Note: the PDK is modified. The flow below ran on IHP SG13G2 with a modified .lib file, in which the cells' delays, pin capacitances and power were randomly rescaled. The results are therefore not those of the original IHP SG13G2. The other PDK files (.lef, .gds, wire RC) are unchanged.

**config.mk**
```make
export PLATFORM = ihp-sg13g2
export DESIGN_NAME = beam_frame_sequencer_flat
export DESIGN_NICKNAME = d
export VERILOG_FILES = /design/src/rtl/beam_frame_sequencer_if.sv /design/src/rtl/beam_frame_sequencer.sv /design/src/flat_wrapper.sv
export SDC_FILE = /design/constraint.sdc
export NUM_CORES = 1
export LEC_CHECK = 0
export BUFFER_PORTS_ARGS = -buffer_cell sg13g2_buf_2
export CAP_MARGIN = 10
export CELL_PAD_IN_SITES_DETAIL_PLACEMENT = 0
export CELL_PAD_IN_SITES_GLOBAL_PLACEMENT = 1
export CORE_MARGIN = 25
export CORE_UTILIZATION = 50
export CTS_CLUSTER_DIAMETER = 150
export CTS_CLUSTER_SIZE = 6
export DETAILED_ROUTE_END_ITERATION = 8
export LIB_FILES = /design/modified/sg13g2_stdcell_typ_1p20V_25C.lib
export MAX_ROUTING_LAYER = Metal4
export PLACE_DENSITY_LB_ADDON = 0.25
export SYNTH_ARGS = -nofsm -noshare
export SYNTH_HDL_FRONTEND = slang
export SYNTH_SLANG_ARGS = --single-unit
```
**constraint.sdc**
```tcl
create_clock -name clock -period 2.9 [get_ports clock]
set_input_delay 0.29 -clock clock [delete_from_list [all_inputs] [get_ports clock]]
set_output_delay 0.29 -clock clock [all_outputs]
set_load 0.02 [all_outputs]
```
**src/rtl/beam_frame_sequencer_if.sv**
```systemverilog
// Valid/ready beat channel with an end-of-frame marker, shared by the four
// input channels and the aligned output of the beam frame sequencer.
interface beam_frame_sequencer_if #(
   parameter int DATA_WIDTH = 128
);
   logic [DATA_WIDTH-1:0] data;
   logic                  valid;
   logic                  last;
   logic                  ready;

   modport master (
      output data,
      output valid,
      output last,
      input  ready
   );

   modport slave (
      input  data,
      input  valid,
      input  last,
      output ready
   );
endinterface

```
**src/rtl/beam_frame_sequencer.sv**
```systemverilog
// Aligns one beat from each of four channels into a single wide beat for the
// beamforming adder, tracks frame boundaries and swaps weights only between frames.
module beam_frame_sequencer #(
   parameter int SDATA_WIDTH  = 128,
   parameter int WEIGHT_WIDTH = 8
) (
   input  logic                              clock,
   input  logic                              resetn,
   beam_frame_sequencer_if.slave             s00_axi,
   beam_frame_sequencer_if.slave             s01_axi,
   beam_frame_sequencer_if.slave             s20_axi,
   beam_frame_sequencer_if.slave             s21_axi,
   beam_frame_sequencer_if.master            m_axi,
   input  logic [8*(WEIGHT_WIDTH+1)-1:0]     cfg_weights,
   input  logic                              cfg_valid,
   output logic                              cfg_ready,
   output logic [8*(WEIGHT_WIDTH+1)-1:0]     act_weights,
   output logic [15:0]                       frame_count,
   output logic                              align_err,
   input  logic                              err_clear,
   output logic                              busy
);

   localparam int NW    = 8;
   localparam int WBITS = NW * (WEIGHT_WIDTH + 1);

   typedef enum logic {
      W_EMPTY,
      W_PENDING
   } wstate_t;

   logic [SDATA_WIDTH-1:0]   ch_data   [4];
   logic [3:0]               ch_valid;
   logic [3:0]               ch_last;
   logic [3:0]               ch_ready;
   logic [3:0]               hand;

   logic [SDATA_WIDTH-1:0]   held_data [4];
   logic [3:0]               held_last;
   logic [3:0]               held;

   logic [4*SDATA_WIDTH-1:0] out_data;
   logic                     out_valid;
   logic                     out_last;

   logic                     fire;
   logic                     out_hs;
   logic                     mid_frame;
   logic                     mid_next;
   logic                     last_mismatch;

   wstate_t                  wstate;
   logic [WBITS-1:0]         shadow;

   assign ch_data[0] = s00_axi.data;
   assign ch_data[1] = s01_axi.data;
   assign ch_data[2] = s20_axi.data;
   assign ch_data[3] = s21_axi.data;
   assign ch_valid   = {s21_axi.valid, s20_axi.valid, s01_axi.valid, s00_axi.valid};
   assign ch_last    = {s21_axi.last, s20_axi.last, s01_axi.last, s00_axi.last};

   assign s00_axi.ready = ch_ready[0];
   assign s01_axi.ready = ch_ready[1];
   assign s20_axi.ready = ch_ready[2];
   assign s21_axi.ready = ch_ready[3];

   assign m_axi.data  = out_data;
   assign m_axi.valid = out_valid;
   assign m_axi.last  = out_last;

   // A held channel may accept again only on the edge that drains its beat into the output.
   assign fire          = (&held) && (!out_valid || m_axi.ready);
   assign ch_ready      = ~held | {4{fire}};
   assign hand          = ch_valid & ch_ready;
   assign out_hs        = out_valid && m_axi.ready;
   assign mid_next      = out_hs ? !out_last : mid_frame;
   assign last_mismatch = (|held_last) && !(&held_last);
   assign busy          = (|held) || out_valid || mid_frame;

   always_ff @(posedge clock or negedge resetn) begin
      if (!resetn) begin
         held      <= '0;
         held_last <= '0;
         for (int i = 0; i < 4; i++) begin
            held_data[i] <= '0;
         end
      end else begin
         for (int i = 0; i < 4; i++) begin
            if (hand[i]) begin
               held_data[i] <= ch_data[i];
               held_last[i] <= ch_last[i];
            end
         end
         held <= (held & ~{4{fire}}) | hand;
      end
   end

   always_ff @(posedge clock or negedge resetn) begin
      if (!resetn) begin
         out_data  <= '0;
         out_valid <= 1'b0;
         out_last  <= 1'b0;
      end else if (fire) begin
         out_data  <= {held_data[3], held_data[2], held_data[1], held_data[0]};
         out_valid <= 1'b1;
         out_last  <= held_last[0];
      end else if (out_hs) begin
         out_valid <= 1'b0;
      end
   end

   always_ff @(posedge clock or negedge resetn) begin
      if (!resetn) begin
         frame_count <= '0;
         mid_frame   <= 1'b0;
         align_err   <= 1'b0;
      end else begin
         mid_frame <= mid_next;
         if (out_hs && out_last) begin
            frame_count <= frame_count + 16'd1;
         end
         if (fire && last_mismatch) begin
            align_err <= 1'b1;
         end else if (err_clear) begin
            align_err <= 1'b0;
         end
      end
   end

   // Pending weights wait until the datapath is between frames after this edge.
   always_ff @(posedge clock or negedge resetn) begin
      if (!resetn) begin
         wstate      <= W_EMPTY;
         cfg_ready   <= 1'b1;
         shadow      <= '0;
         act_weights <= '0;
      end else begin
         case (wstate)
            W_EMPTY: begin
               if (cfg_valid) begin
                  shadow    <= cfg_weights;
                  wstate    <= W_PENDING;
                  cfg_ready <= 1'b0;
               end
            end
            W_PENDING: begin
               if (!mid_next) begin
                  act_weights <= shadow;
                  wstate      <= W_EMPTY;
                  cfg_ready   <= 1'b1;
               end
            end
            default: begin
               wstate    <= W_EMPTY;
               cfg_ready <= 1'b1;
            end
         endcase
      end
   end

endmodule

```
**src/flat_wrapper.sv**
```systemverilog
// flat-port wrapper written by rule: the top's interface ports become plain ports
module beam_frame_sequencer_flat 
#(
   parameter int SDATA_WIDTH  = 128,
   parameter int WEIGHT_WIDTH = 8
)
  (clock, resetn, cfg_weights, cfg_valid, cfg_ready, act_weights, frame_count, align_err, err_clear, busy, s00_axi_data, s00_axi_valid, s00_axi_last, s00_axi_ready, s01_axi_data, s01_axi_valid, s01_axi_last, s01_axi_ready, s20_axi_data, s20_axi_valid, s20_axi_last, s20_axi_ready, s21_axi_data, s21_axi_valid, s21_axi_last, s21_axi_ready, m_axi_data, m_axi_valid, m_axi_last, m_axi_ready);
  beam_frame_sequencer_if #(.DATA_WIDTH((128))) s00_axi_i ();
  beam_frame_sequencer_if #(.DATA_WIDTH((128))) s01_axi_i ();
  beam_frame_sequencer_if #(.DATA_WIDTH((128))) s20_axi_i ();
  beam_frame_sequencer_if #(.DATA_WIDTH((128))) s21_axi_i ();
  beam_frame_sequencer_if #(.DATA_WIDTH(4*(128))) m_axi_i ();
  input  logic clock;
  input  logic resetn;
  input  logic [8*(WEIGHT_WIDTH+1)-1:0] cfg_weights;
  input  logic cfg_valid;
  output logic cfg_ready;
  output logic [8*(WEIGHT_WIDTH+1)-1:0] act_weights;
  output logic [15:0] frame_count;
  output logic align_err;
  input  logic err_clear;
  output logic busy;
  input wire logic [$bits(s00_axi_i.data)-1:0] s00_axi_data;
  input wire logic [$bits(s00_axi_i.valid)-1:0] s00_axi_valid;
  input wire logic [$bits(s00_axi_i.last)-1:0] s00_axi_last;
  output wire logic [$bits(s00_axi_i.ready)-1:0] s00_axi_ready;
  input wire logic [$bits(s01_axi_i.data)-1:0] s01_axi_data;
  input wire logic [$bits(s01_axi_i.valid)-1:0] s01_axi_valid;
  input wire logic [$bits(s01_axi_i.last)-1:0] s01_axi_last;
  output wire logic [$bits(s01_axi_i.ready)-1:0] s01_axi_ready;
  input wire logic [$bits(s20_axi_i.data)-1:0] s20_axi_data;
  input wire logic [$bits(s20_axi_i.valid)-1:0] s20_axi_valid;
  input wire logic [$bits(s20_axi_i.last)-1:0] s20_axi_last;
  output wire logic [$bits(s20_axi_i.ready)-1:0] s20_axi_ready;
  input wire logic [$bits(s21_axi_i.data)-1:0] s21_axi_data;
  input wire logic [$bits(s21_axi_i.valid)-1:0] s21_axi_valid;
  input wire logic [$bits(s21_axi_i.last)-1:0] s21_axi_last;
  output wire logic [$bits(s21_axi_i.ready)-1:0] s21_axi_ready;
  output wire logic [$bits(m_axi_i.data)-1:0] m_axi_data;
  output wire logic [$bits(m_axi_i.valid)-1:0] m_axi_valid;
  output wire logic [$bits(m_axi_i.last)-1:0] m_axi_last;
  input wire logic [$bits(m_axi_i.ready)-1:0] m_axi_ready;
  assign s00_axi_i.data = s00_axi_data;
  assign s00_axi_i.valid = s00_axi_valid;
  assign s00_axi_i.last = s00_axi_last;
  assign s00_axi_ready = s00_axi_i.ready;
  assign s01_axi_i.data = s01_axi_data;
  assign s01_axi_i.valid = s01_axi_valid;
  assign s01_axi_i.last = s01_axi_last;
  assign s01_axi_ready = s01_axi_i.ready;
  assign s20_axi_i.data = s20_axi_data;
  assign s20_axi_i.valid = s20_axi_valid;
  assign s20_axi_i.last = s20_axi_last;
  assign s20_axi_ready = s20_axi_i.ready;
  assign s21_axi_i.data = s21_axi_data;
  assign s21_axi_i.valid = s21_axi_valid;
  assign s21_axi_i.last = s21_axi_last;
  assign s21_axi_ready = s21_axi_i.ready;
  assign m_axi_data = m_axi_i.data;
  assign m_axi_valid = m_axi_i.valid;
  assign m_axi_last = m_axi_i.last;
  assign m_axi_i.ready = m_axi_ready;
  beam_frame_sequencer #(.SDATA_WIDTH(SDATA_WIDTH), .WEIGHT_WIDTH(WEIGHT_WIDTH)) u_core (.clock(clock), .resetn(resetn), .s00_axi(s00_axi_i), .s01_axi(s01_axi_i), .s20_axi(s20_axi_i), .s21_axi(s21_axi_i), .m_axi(m_axi_i), .cfg_weights(cfg_weights), .cfg_valid(cfg_valid), .cfg_ready(cfg_ready), .act_weights(act_weights), .frame_count(frame_count), .align_err(align_err), .err_clear(err_clear), .busy(busy));
endmodule
```
**ihp-sg13g2_excerpts/config.mk**
```make
# Excerpt of ihp-sg13g2/config.mk
# The design's config.mk overrides what is set with ?=.
export DONT_USE_CELLS += \
sg13g2_lgcp_1 \
sg13g2_sighold \
sg13g2_slgcp_1 \
sg13g2_dfrbp_2
export MIN_ROUTING_LAYER    ?= Metal2
export MAX_ROUTING_LAYER    ?= Metal5
```
**ihp-sg13g2_excerpts/tech.lef**
```lef
# Excerpt of ihp-sg13g2/lef/sg13g2_tech.lef
LAYER Metal1
  TYPE ROUTING ;
  DIRECTION HORIZONTAL ;
  PITCH 0.42 ;
  WIDTH 0.16 ;
END Metal1
LAYER Metal2
  TYPE ROUTING ;
  DIRECTION VERTICAL ;
  PITCH 0.48 ;
  WIDTH 0.20 ;
END Metal2
LAYER Metal3
  TYPE ROUTING ;
  DIRECTION HORIZONTAL ;
  PITCH 0.42 ;
  WIDTH 0.20 ;
END Metal3
LAYER Metal4
  TYPE ROUTING ;
  DIRECTION VERTICAL ;
  PITCH 0.48 ;
  WIDTH 0.20 ;
END Metal4
LAYER Metal5
  TYPE ROUTING ;
  DIRECTION HORIZONTAL ;
  PITCH 0.42 ;
  WIDTH 0.20 ;
END Metal5
# Excerpt of ihp-sg13g2/lef/sg13g2_stdcell.lef
SITE CoreSite
  CLASS CORE ;
  SIZE 0.48 BY 3.78 ;
END CoreSite
```
**ihp-sg13g2_excerpts/setRC.tcl**
```tcl
# Excerpt of ihp-sg13g2/setRC.tcl
# Resistance in kohm and capacitance in pF, per um of wire. Final timing uses extracted values instead.
set_layer_rc -layer Metal2 -resistance 2.53519E-03 -capacitance 1.69121E-04
set_layer_rc -layer Metal3 -resistance 1.54329E-03 -capacitance 1.82832E-04
set_layer_rc -layer Metal4 -resistance 6.31424E-04 -capacitance 1.66454E-04
set_layer_rc -layer Metal5 -resistance 6.84051E-04 -capacitance 8.57431E-05
set_wire_rc -signal -resistance 2.07259E-03 -capacitance 1.73072E-04
set_wire_rc -clock -resistance 2.48603E-03 -capacitance 1.44812E-04
```
**ihp-sg13g2_excerpts/modified/cells.lib**
```liberty
/* modified .lib: these are not the original PDK's values */
/* Excerpt of the modified library that the flow read. It holds, for a selection of cell families,
   the type with the most total area after synthesis. It also covers part of the worst setup path
   after layout. Some of that path's arcs have their delay table, with only the index points near
   the path's slews and loads. Of an arc's conditions, only those that set its delay on the path are
   kept. Further tables are examples, with their first few index points only. Other cells,
   attributes and tables are omitted. */
/* /design/modified/sg13g2_stdcell_typ_1p20V_25C.lib (modified) */
library (sg13g2_stdcell_typ_1p20V_25C) {
  delay_model : table_lookup;
  capacitive_load_unit (1,pf);
  leakage_power_unit : "1pW";
  time_unit : "1ns";
  voltage_unit : "1V";
  nom_voltage : 1.2;
  power_lut_template (POWER_7x7ds1) {
    variable_1 : input_transition_time;
    variable_2 : total_output_net_capacitance;
  }
  lu_table_template (TIMING_DELAY_7x7ds1) {
    variable_1 : input_net_transition;
    variable_2 : total_output_net_capacitance;
  }
  power_lut_template (passive_POWER_7x1ds1) {
    variable_1 : input_transition_time;
  }
  cell (sg13g2_a21oi_2) {
    area : 14.5152;
    cell_leakage_power : 341.13;
    pin (Y) {
      direction : "output";
      function : "!((A1*A2)+B1)";
      max_capacitance : 0.6;
      timing () {
        related_pin : "A1";
        timing_sense : negative_unate;
        timing_type : combinational;
        cell_rise (TIMING_DELAY_7x7ds1) {
          index_1 ("0.0186, 0.0966");
          index_2 ("0.001, 0.0468");
          values ( \
            "0.0260404, 0.108897", \
            "0.0410517, 0.128645" \
          );
        }
      }
    }
    pin (A1) {
      direction : "input";
      capacitance : 0.00610369;
    }
    pin (A2) {
      direction : "input";
      capacitance : 0.00638429;
    }
    pin (B1) {
      direction : "input";
      capacitance : 0.00592212;
    }
  }
  cell (sg13g2_and4_1) {
    area : 14.5152;
    cell_leakage_power : 311.413;
    pin (X) {
      direction : "output";
      function : "(A*B*C*D)";
      max_capacitance : 0.3;
      timing () {
        related_pin : "A";
        timing_sense : positive_unate;
        timing_type : combinational;
        cell_rise (TIMING_DELAY_7x7ds1) {
          index_1 ("0.0186, 0.0966");
          index_2 ("0.001, 0.0234");
          values ( \
            "0.11037, 0.19075", \
            "0.139544, 0.220591" \
          );
        }
      }
    }
    pin (A) {
      direction : "input";
      capacitance : 0.00253565;
    }
    pin (B) {
      direction : "input";
      capacitance : 0.0026705;
    }
    pin (C) {
      direction : "input";
      capacitance : 0.00266557;
    }
    pin (D) {
      direction : "input";
      capacitance : 0.00267409;
    }
  }
  cell (sg13g2_buf_1) {
    area : 7.2576;
    pin (X) {
      direction : "output";
      function : "A";
      max_capacitance : 0.3;
      timing () {
        related_pin : "A";
        timing_sense : positive_unate;
        timing_type : combinational;
        cell_rise (TIMING_DELAY_7x7ds1) {
          index_1 ("0.0186, 0.0966, 0.174, 0.3294");
          index_2 ("0.039, 0.0648");
          values ( \
            "0.125524, 0.182347", \
            "0.152371, 0.209105", \
            "0.169331, 0.22616", \
            "0.194487, 0.25106" \
          );
        }
      }
    }
    pin (A) {
      direction : "input";
      capacitance : 0.0026029;
    }
  }
  cell (sg13g2_buf_16) {
    area : 45.36;
    cell_leakage_power : 1773.3;
    pin (X) {
      direction : "output";
      function : "A";
      max_capacitance : 4.8;
      internal_power () {
        related_pin : "A";
        rise_power (POWER_7x7ds1) {
          index_1 ("0.0186, 0.0966, 0.174");
          index_2 ("0.001, 0.3744, 0.624");
          values ( \
            "0.0542031, 0.0603191, 0.0607268", \
            "0.0533508, 0.0575958, 0.0590046", \
            "0.0542191, 0.0566655, 0.0570872" \
          );
        }
      }
    }
    pin (A) {
      direction : "input";
      capacitance : 0.0196074;
    }
  }
  cell (sg13g2_buf_8) {
    area : 23.5872;
    pin (X) {
      direction : "output";
      function : "A";
      max_capacitance : 2.4;
      timing () {
        related_pin : "A";
        timing_sense : positive_unate;
        timing_type : combinational;
        cell_rise (TIMING_DELAY_7x7ds1) {
          index_1 ("0.0966, 0.174, 0.3294");
          index_2 ("0.001, 0.1872");
          values ( \
            "0.074006, 0.132479", \
            "0.093438, 0.153462", \
            "0.121537, 0.185087" \
          );
        }
      }
    }
    pin (A) {
      direction : "input";
      capacitance : 0.00985065;
    }
  }
  cell (sg13g2_dfrbpq_1) {
    area : 48.9888;
    cell_leakage_power : 811.72;
    pin (Q) {
      direction : "output";
      function : "IQ";
      max_capacitance : 0.3;
      timing () {
        related_pin : "CLK";
        timing_sense : non_unate;
        timing_type : rising_edge;
        cell_rise (TIMING_DELAY_7x7ds1) {
          index_1 ("0.0186, 0.0966");
          index_2 ("0.001, 0.0234, 0.039");
          values ( \
            "0.139118, 0.197185, 0.235736", \
            "0.172556, 0.231135, 0.269789" \
          );
        }
      }
    }
    pin (CLK) {
      direction : "input";
      capacitance : 0.00274198;
      internal_power () {
        rise_power (passive_POWER_7x1ds1) {
          index_1 ("0.0186, 0.0966");
          values ( \
            "0.00530246, 0.00511704" \
          );
        }
      }
    }
    pin (D) {
      direction : "input";
      capacitance : 0.00140542;
    }
    pin (RESET_B) {
      direction : "input";
      capacitance : 0.00503579;
    }
    ff (IQ,IQN) {
      clear : "RESET_B'";
      clocked_on : "CLK";
      next_state : "D";
    }
  }
  cell (sg13g2_inv_1) {
    area : 5.4432;
    cell_leakage_power : 116.556;
    pin (Y) {
      direction : "output";
      function : "!(A)";
      max_capacitance : 0.3;
      timing () {
        related_pin : "A";
        timing_sense : negative_unate;
        timing_type : combinational;
        cell_rise (TIMING_DELAY_7x7ds1) {
          index_1 ("0.0186, 0.0966, 0.174");
          index_2 ("0.001, 0.0234");
          values ( \
            "0.0113106, 0.0466933", \
            "0.0219084, 0.0700585", \
            "0.0272026, 0.0885665" \
          );
        }
      }
    }
    pin (A) {
      direction : "input";
      capacitance : 0.00283878;
    }
  }
  cell (sg13g2_mux2_1) {
    area : 18.144;
    cell_leakage_power : 374.435;
    pin (X) {
      direction : "output";
      function : "(!S*A0)+(S*A1)";
      max_capacitance : 0.3;
      timing () {
        related_pin : "S";
        timing_sense : negative_unate;
        timing_type : combinational;
        when : "(A0 * !A1)";
        cell_fall (TIMING_DELAY_7x7ds1) {
          index_1 ("0.174, 0.3294");
          index_2 ("0.001, 0.0234");
          values ( \
            "0.127556, 0.171041", \
            "0.147696, 0.191244" \
          );
        }
      }
      internal_power () {
        related_pin : "S";
        rise_power (POWER_7x7ds1) {
          index_1 ("0.0186, 0.0966, 0.174");
          index_2 ("0.001, 0.0234");
          values ( \
            "0.00517376, 0.0053907", \
            "0.0051217, 0.00532764", \
            "0.00510391, 0.0052695" \
          );
        }
      }
    }
    pin (A0) {
      direction : "input";
      capacitance : 0.00319763;
    }
    pin (A1) {
      direction : "input";
      capacitance : 0.0033173;
    }
    pin (S) {
      direction : "input";
      capacitance : 0.00580786;
    }
  }
  cell (sg13g2_nand4_1) {
    area : 10.8864;
    cell_leakage_power : 131.863;
    pin (Y) {
      direction : "output";
      function : "!(A*B*C*D)";
      max_capacitance : 0.3;
      timing () {
        related_pin : "D";
        timing_sense : negative_unate;
        timing_type : combinational;
        cell_fall (TIMING_DELAY_7x7ds1) {
          index_1 ("0.0186, 0.0966, 0.174");
          index_2 ("0.001, 0.0234");
          values ( \
            "0.0821267, 0.258281", \
            "0.107706, 0.287085", \
            "0.125235, 0.310302" \
          );
        }
      }
    }
    pin (A) {
      direction : "input";
      capacitance : 0.00347395;
    }
    pin (B) {
      direction : "input";
      capacitance : 0.00364251;
    }
    pin (C) {
      direction : "input";
      capacitance : 0.00366517;
    }
    pin (D) {
      direction : "input";
      capacitance : 0.0036292;
    }
  }
  cell (sg13g2_nor2b_2) {
    area : 12.7008;
    pin (Y) {
      direction : "output";
      function : "!(A+!B_N)";
      max_capacitance : 0.6;
      timing () {
        related_pin : "A";
        timing_sense : negative_unate;
        timing_type : combinational;
        cell_rise (TIMING_DELAY_7x7ds1) {
          index_1 ("0.0966, 0.174");
          index_2 ("0.001, 0.0468, 0.078, 0.1296");
          values ( \
            "0.0395051, 0.155727, 0.225269, 0.339876", \
            "0.0475115, 0.181583, 0.252116, 0.366692" \
          );
        }
      }
    }
    pin (A) {
      direction : "input";
      capacitance : 0.00544478;
    }
    pin (B_N) {
      direction : "input";
      capacitance : 0.00257325;
    }
  }
  cell (sg13g2_nor4_1) {
    area : 10.8864;
    cell_leakage_power : 156.626;
    pin (Y) {
      direction : "output";
      function : "!(A+B+C+D)";
      max_capacitance : 0.3;
    }
    pin (A) {
      direction : "input";
      capacitance : 0.00286728;
    }
    pin (B) {
      direction : "input";
      capacitance : 0.00288288;
    }
    pin (C) {
      direction : "input";
      capacitance : 0.00285344;
    }
    pin (D) {
      direction : "input";
      capacitance : 0.00271929;
    }
  }
  cell (sg13g2_o21ai_1) {
    area : 9.072;
    cell_leakage_power : 191.226;
    pin (Y) {
      direction : "output";
      function : "!((A1+A2)*B1)";
      max_capacitance : 0.3;
      timing () {
        related_pin : "A1";
        timing_sense : negative_unate;
        timing_type : combinational;
        cell_rise (TIMING_DELAY_7x7ds1) {
          index_1 ("0.0186, 0.0966");
          index_2 ("0.001, 0.0234");
          values ( \
            "0.0487943, 0.163248", \
            "0.0696043, 0.186903" \
          );
        }
      }
    }
    pin (A1) {
      direction : "input";
      capacitance : 0.00414701;
    }
    pin (A2) {
      direction : "input";
      capacitance : 0.00410894;
    }
    pin (B1) {
      direction : "input";
      capacitance : 0.00394784;
    }
  }
  cell (sg13g2_or4_1) {
    area : 14.5152;
    cell_leakage_power : 193.61;
    pin (X) {
      direction : "output";
      function : "(A+B+C+D)";
      max_capacitance : 0.3;
      timing () {
        related_pin : "A";
        timing_sense : positive_unate;
        timing_type : combinational;
        cell_rise (TIMING_DELAY_7x7ds1) {
          index_1 ("0.0186, 0.0966");
          index_2 ("0.001, 0.0234");
          values ( \
            "0.047285, 0.0960337", \
            "0.077441, 0.126083" \
          );
        }
      }
    }
    pin (A) {
      direction : "input";
      capacitance : 0.00359711;
    }
    pin (B) {
      direction : "input";
      capacitance : 0.00347104;
    }
    pin (C) {
      direction : "input";
      capacitance : 0.0034255;
    }
    pin (D) {
      direction : "input";
      capacitance : 0.00331138;
    }
  }
  cell (sg13g2_xnor2_1) {
    area : 14.5152;
    cell_leakage_power : 325.261;
    pin (Y) {
      direction : "output";
      function : "!(A^B)";
      max_capacitance : 0.3;
      timing () {
        related_pin : "A";
        timing_sense : non_unate;
        timing_type : combinational;
        cell_rise (TIMING_DELAY_7x7ds1) {
          index_1 ("0.0186, 0.0966, 0.174");
          index_2 ("0.001, 0.0234");
          values ( \
            "0.0402531, 0.137947", \
            "0.060634, 0.161751", \
            "0.0732949, 0.182312" \
          );
        }
      }
    }
    pin (A) {
      direction : "input";
      capacitance : 0.00517205;
    }
    pin (B) {
      direction : "input";
      capacitance : 0.00468125;
    }
  }
}
```
Results with the modified .lib:
Cells and area after synthesis, for the excerpt's cell types
{"cell": "dfrbpq_1", "count": 1198, "total_area_um2": 58688.6}
{"cell": "mux2_1", "count": 1174, "total_area_um2": 21301.1}
{"cell": "buf_16", "count": 62, "total_area_um2": 2812.3}
{"cell": "buf_8", "count": 66, "total_area_um2": 1556.8}
{"cell": "xnor2_1", "count": 12, "total_area_um2": 174.2}
{"cell": "nand4_1", "count": 11, "total_area_um2": 119.8}
{"cell": "buf_1", "count": 10, "total_area_um2": 72.6}
{"cell": "a21oi_2", "count": 4, "total_area_um2": 58.1}
{"cell": "inv_1", "count": 9, "total_area_um2": 49.0}
{"cell": "and4_1", "count": 2, "total_area_um2": 29.0}
{"cell": "nor4_1", "count": 2, "total_area_um2": 21.8}
{"cell": "or4_1", "count": 1, "total_area_um2": 14.5}
{"cell": "nor2b_2", "count": 1, "total_area_um2": 12.7}
{"cell": "o21ai_1", "count": 1, "total_area_um2": 9.1}
{"cell": "types not in the excerpt (15)", "count": 46, "total_area_um2": 473.6}
{"cell": "total", "count": 2599, "total_area_um2": 85392.9}

Worst setup path after layout, arc by arc
With extracted wires. A load is pins plus wire; the timer also models wire resistance, so a delay can differ from the table's value at that load.
{"block": "layout_path_start", "path_kind": "reg-to-reg", "launch_clock_arrival_ns": 0.3359}
{"cell": "dfrbpq_1", "pins": "CLK->Q", "edges": "rise->rise", "wire_delay_in_ns": 0.0000, "input_transition_ns": 0.0169, "load_pF": 0.0366, "cell_delay_ns": 0.2289}
{"cell": "nand4_1", "pins": "D->Y", "edges": "rise->fall", "wire_delay_in_ns": 0.0005, "input_transition_ns": 0.1367, "load_pF": 0.0096, "cell_delay_ns": 0.1865}
{"cell": "nor2b_2", "pins": "A->Y", "edges": "fall->rise", "wire_delay_in_ns": 0.0000, "input_transition_ns": 0.1523, "load_pF": 0.0687, "cell_delay_ns": 0.2220}
{"cell": "buf_8", "pins": "A->X", "edges": "rise->rise", "wire_delay_in_ns": 0.0005, "input_transition_ns": 0.2296, "load_pF": 0.0676, "cell_delay_ns": 0.1245}
{"cell": "buf_1", "pins": "A->X", "edges": "rise->rise", "wire_delay_in_ns": 0.0029, "input_transition_ns": 0.0421, "load_pF": 0.0513, "cell_delay_ns": 0.1603}
{"cell": "buf_1", "pins": "A->X", "edges": "rise->rise", "wire_delay_in_ns": 0.0009, "input_transition_ns": 0.1686, "load_pF": 0.0571, "cell_delay_ns": 0.2068}
{"cell": "buf_1", "pins": "A->X", "edges": "rise->rise", "wire_delay_in_ns": 0.0019, "input_transition_ns": 0.1872, "load_pF": 0.0570, "cell_delay_ns": 0.2106}
{"cell": "mux2_1", "pins": "S->X", "edges": "rise->fall", "wire_delay_in_ns": 0.0004, "input_transition_ns": 0.1871, "load_pF": 0.0072, "cell_delay_ns": 0.1412}
{"block": "layout_capture", "arrival_time_ns": 1.8238, "t_required_ns": 3.1338, "setup_slack_ns": 1.3100}

Results with the modified .lib:
==> flow_metrics.tcl <==
set metrics [dict create \
    fin_skew_ns 0.01112 \
    worst_setup_path_start_kind "register" \
    hold_class "primary input to register" \
    status "finished, violations left" \
    numCtsBuffers 249 \
    setup_viol 0 \
    worst-r2r-cell-count 7 \
    whs_ns 0.09360 \
    worstPathArrival_ns 1.82 \
    dieArea_um2 214600 \
    grt_pass1_wl_um 276200 \
    die_h_um 463.3 \
    cp-startpoint "u_core.held[1]" \
    viasPerCell 6.059 \
    cts_tree "built" \
    cts_sinks 1198 \
    r2r-end "u_core.m_axi.data[114]" \
    timing.final.crit_share_pct 54.83 \
    metal2_usage_pct 25.75 \
    synth_area_per_cell_um2 32.86 \
    holdPathStages 2 \
    antenna_found_initial 3 \
    drc 0 \
    ys.warnings.count 1 \
    num_rows 108 \
    metal3_usage_pct 21.29 \
    die_w_um 463.3 \
    drt-pass1-iter-count 4 \
    clockBufferDepth 4 \
    clk_pin_slew_ns 0.02 \
    portBuffers 1205 \
    gp_congestion 0.8114 \
    syn_inst 2599 \
    slew_viol_final 0 \
    clk_latency_ns 0.34 \
    ys_seq_area_share_pct 68.73 \
    max_cap_violations 0 \
    ff2ff_setup_slack_ns 1.31 \
    hp-start "s21_axi_data[77]" \
    stdcell_count 4507 \
    nNetsFinal 5094 \
    cts_resized 0 \
    top_usage_layer "Metal2" \
    core_area_um2 168500 \
    grt_pass1_vias 30940 \
    grt_max_degree 17 \
    ir_drop_mv 6.931 \
    drive_gt1_share_pct 32.97 \
    syn_nets 3196 \
    tns_ns 0 \
    violations "fanout limit" \
    path_max_fanout 8 \
    drtIter0Drc 1478 \
    via_count 27310 \
    worstPathRequired_ns 3.13 \
    wirelength_um 202100 \
    powerDensity_nw_per_um2 455.2 \
    drv_fanout 1 \
    period_minus_slack_ns 1.590 \
    rsz0062_at_grt "false" \
    p_leak_nw 6671 \
    grt_overflow 0 \
    tightest_slew_ns 0.4779 \
    timing.fmax_mhz 628.9 \
    htreeDepth 5 \
    synth_seq_cells 1198 \
    synth_cell_types 29 \
    taps 0 \
    track_usage_pct 16.18 \
    hold_viol 0 \
    root_buffer "buf_16" \
    finalCoreUtilization_pct 64.96 \
    syn2layout_area_growth_pct 28.21 \
    placedCellCount 4059 \
    ant_nets 0 \
    fin_total_pwr_mw 49.84 \
    end_kind "register" \
    start_util_pct 50.67 \
    reg2reg_from "u_core.held[1]" \
    synth_area_um2 85390 \
    crit_type "register to register" \
    wl_per_cell_um 44.85 \
    metal4_usage_pct 0.2507 \
    holdPathEnd "u_core.held_data[77]" \
    ioPinCount 1206 \
    dp_hpwl_um 164500 \
    slew_headroom_pct 80.94 \
]
-- power breakdown --
group          switching, mW  internal, mW
clock network           5.77          9.53
logic                   8.62          6.17
registers               3.37          16.4
total                   17.8          32.1
-- state kept, by name (all words and copies together), names as in the netlist --
register,cells
u_core.mid_frame,1
u_core.act_weights,72
u_core.align_err,1
u_core.m_axi.data,512
u_core.held_last,4
u_core.held_data,512
u_core.cfg_ready,1
u_core.m_axi.last,1
u_core.m_axi.valid,1
u_core.shadow,72
u_core.wstate,1
u_core.frame_count,16
u_core.held,4
-- worst max-delay path by stage --
stage                             end  slack [ns]  cells after the start
2_1_floorplan   u_core.held_data[165]        1.84                      8
3_3_place_gp    u_core.held_data[124]        1.13                      8
4_1_cts        u_core.m_axi.data[114]        1.26                      7
5_1_grt        u_core.m_axi.data[114]        1.14                      7
6_report       u_core.m_axi.data[114]        1.31                      7
3_5_place_dp    u_core.held_data[124]        1.11                      8
-- kinds of logic after synthesis --
logic type                Yosys count  synth area share (%)
xor gates and xnor gates           16                0.2720
AOI/OAI and AO/OA                   7                0.1041
muxes                            1174                 24.94
buffers and inverters             156                 5.393
DFF                              1198                 68.73
and+or+nand+nor                    48                0.5588
-- metrics by stage --
stage	area, um2	setup slack, ns
4_1_cts	109500	1.265
3_5_place_dp	94740	1.113
3_3_place_gp	94740	1.125
5_1_grt	109500	1.138
6_report	109500	1.310
2_1_floorplan	85390	1.844
-- per-layer routing --
layer / up-vias / share of wire (%) / routed length [um]
Metal4: 0 / 1.4 / 2841
Metal2: 12980 / 49 / 98560
Metal1: 14070 / - / -
Metal3: 261 / 50 / 100700
Metal5: - / 0 / 0
-- cell type report --
type | count | area (um2)
antenna | 3 | 16.33
clock buffer | 257 | 11660
clock inverter | 1 | 7.258
fill | 7129 | 59040
inverter | 9 | 48.99
multi-input combinational | 1245 | 22100
sequential | 1198 | 58690
timing repair buffer | 1794 | 16960
-- Yosys cell counts --
master,count,area share [%]
nor3_2,1,0.019
buf_1,10,0.085
nand4_1,11,0.14
and4_1,2,0.034
mux2_1,1174,25
dfrbpq_1,1198,69
nor4_2,1,0.025
inv_1,9,0.057
nor2b_1,2,0.021
buf_16,62,3.3
nand2b_2,1,0.017
nor4_1,2,0.025
a21o_1,1,0.015
nor2b_2,1,0.015
buf_4,6,0.10
buf_8,66,1.8
and2_1,1,0.011
nor2_1,2,0.017
nand3b_1,1,0.015
xor2_1,4,0.068
a21oi_1,1,0.011
xnor2_1,12,0.20
buf_2,3,0.032
a21oi_2,4,0.068
nand2_1,16,0.14
o21ai_1,1,0.011
nand3_1,5,0.053
nand2_2,1,0.013
or4_1,1,0.017
-- layout by cell type, fill, tap and decap left out, drive strengths merged --
| cell | n |
|---|---|
| dfrbpq | 1198 |
| a21oi | 5 |
| dlygate4sd3 | 187 |
| nand3 | 5 |
| nand4 | 11 |
| antennanp | 3 |
| nor2 | 2 |
| buf | 1864 |
| nor4 | 3 |
| nand2b | 1 |
| inv | 10 |
| nand2 | 17 |
| and2 | 1 |
| nor3 | 1 |
| xor2 | 4 |
| nor2b | 3 |
| mux2 | 1174 |
| nand3b | 1 |
| a21o | 1 |
| xnor2 | 12 |
| o21ai | 1 |
| and4 | 2 |
| or4 | 1 |
-- worst max-delay path: stages (launching register included) --
cell and delay (ns):
dfrbpq_1 0.23, nand4_1 0.19, nor2b_2 0.22, buf_8 0.12
buf_1 0.16, buf_1 0.21, buf_1 0.21, mux2_1 0.14
-- repair_timing --
action / 4_1_cts / 5_1_grt
setup buffers: 0 / 0
hold endpoints to repair: 187 / 0
hold buffers: 187 / 0
Note: power is estimated with default switching activity, not from simulation.
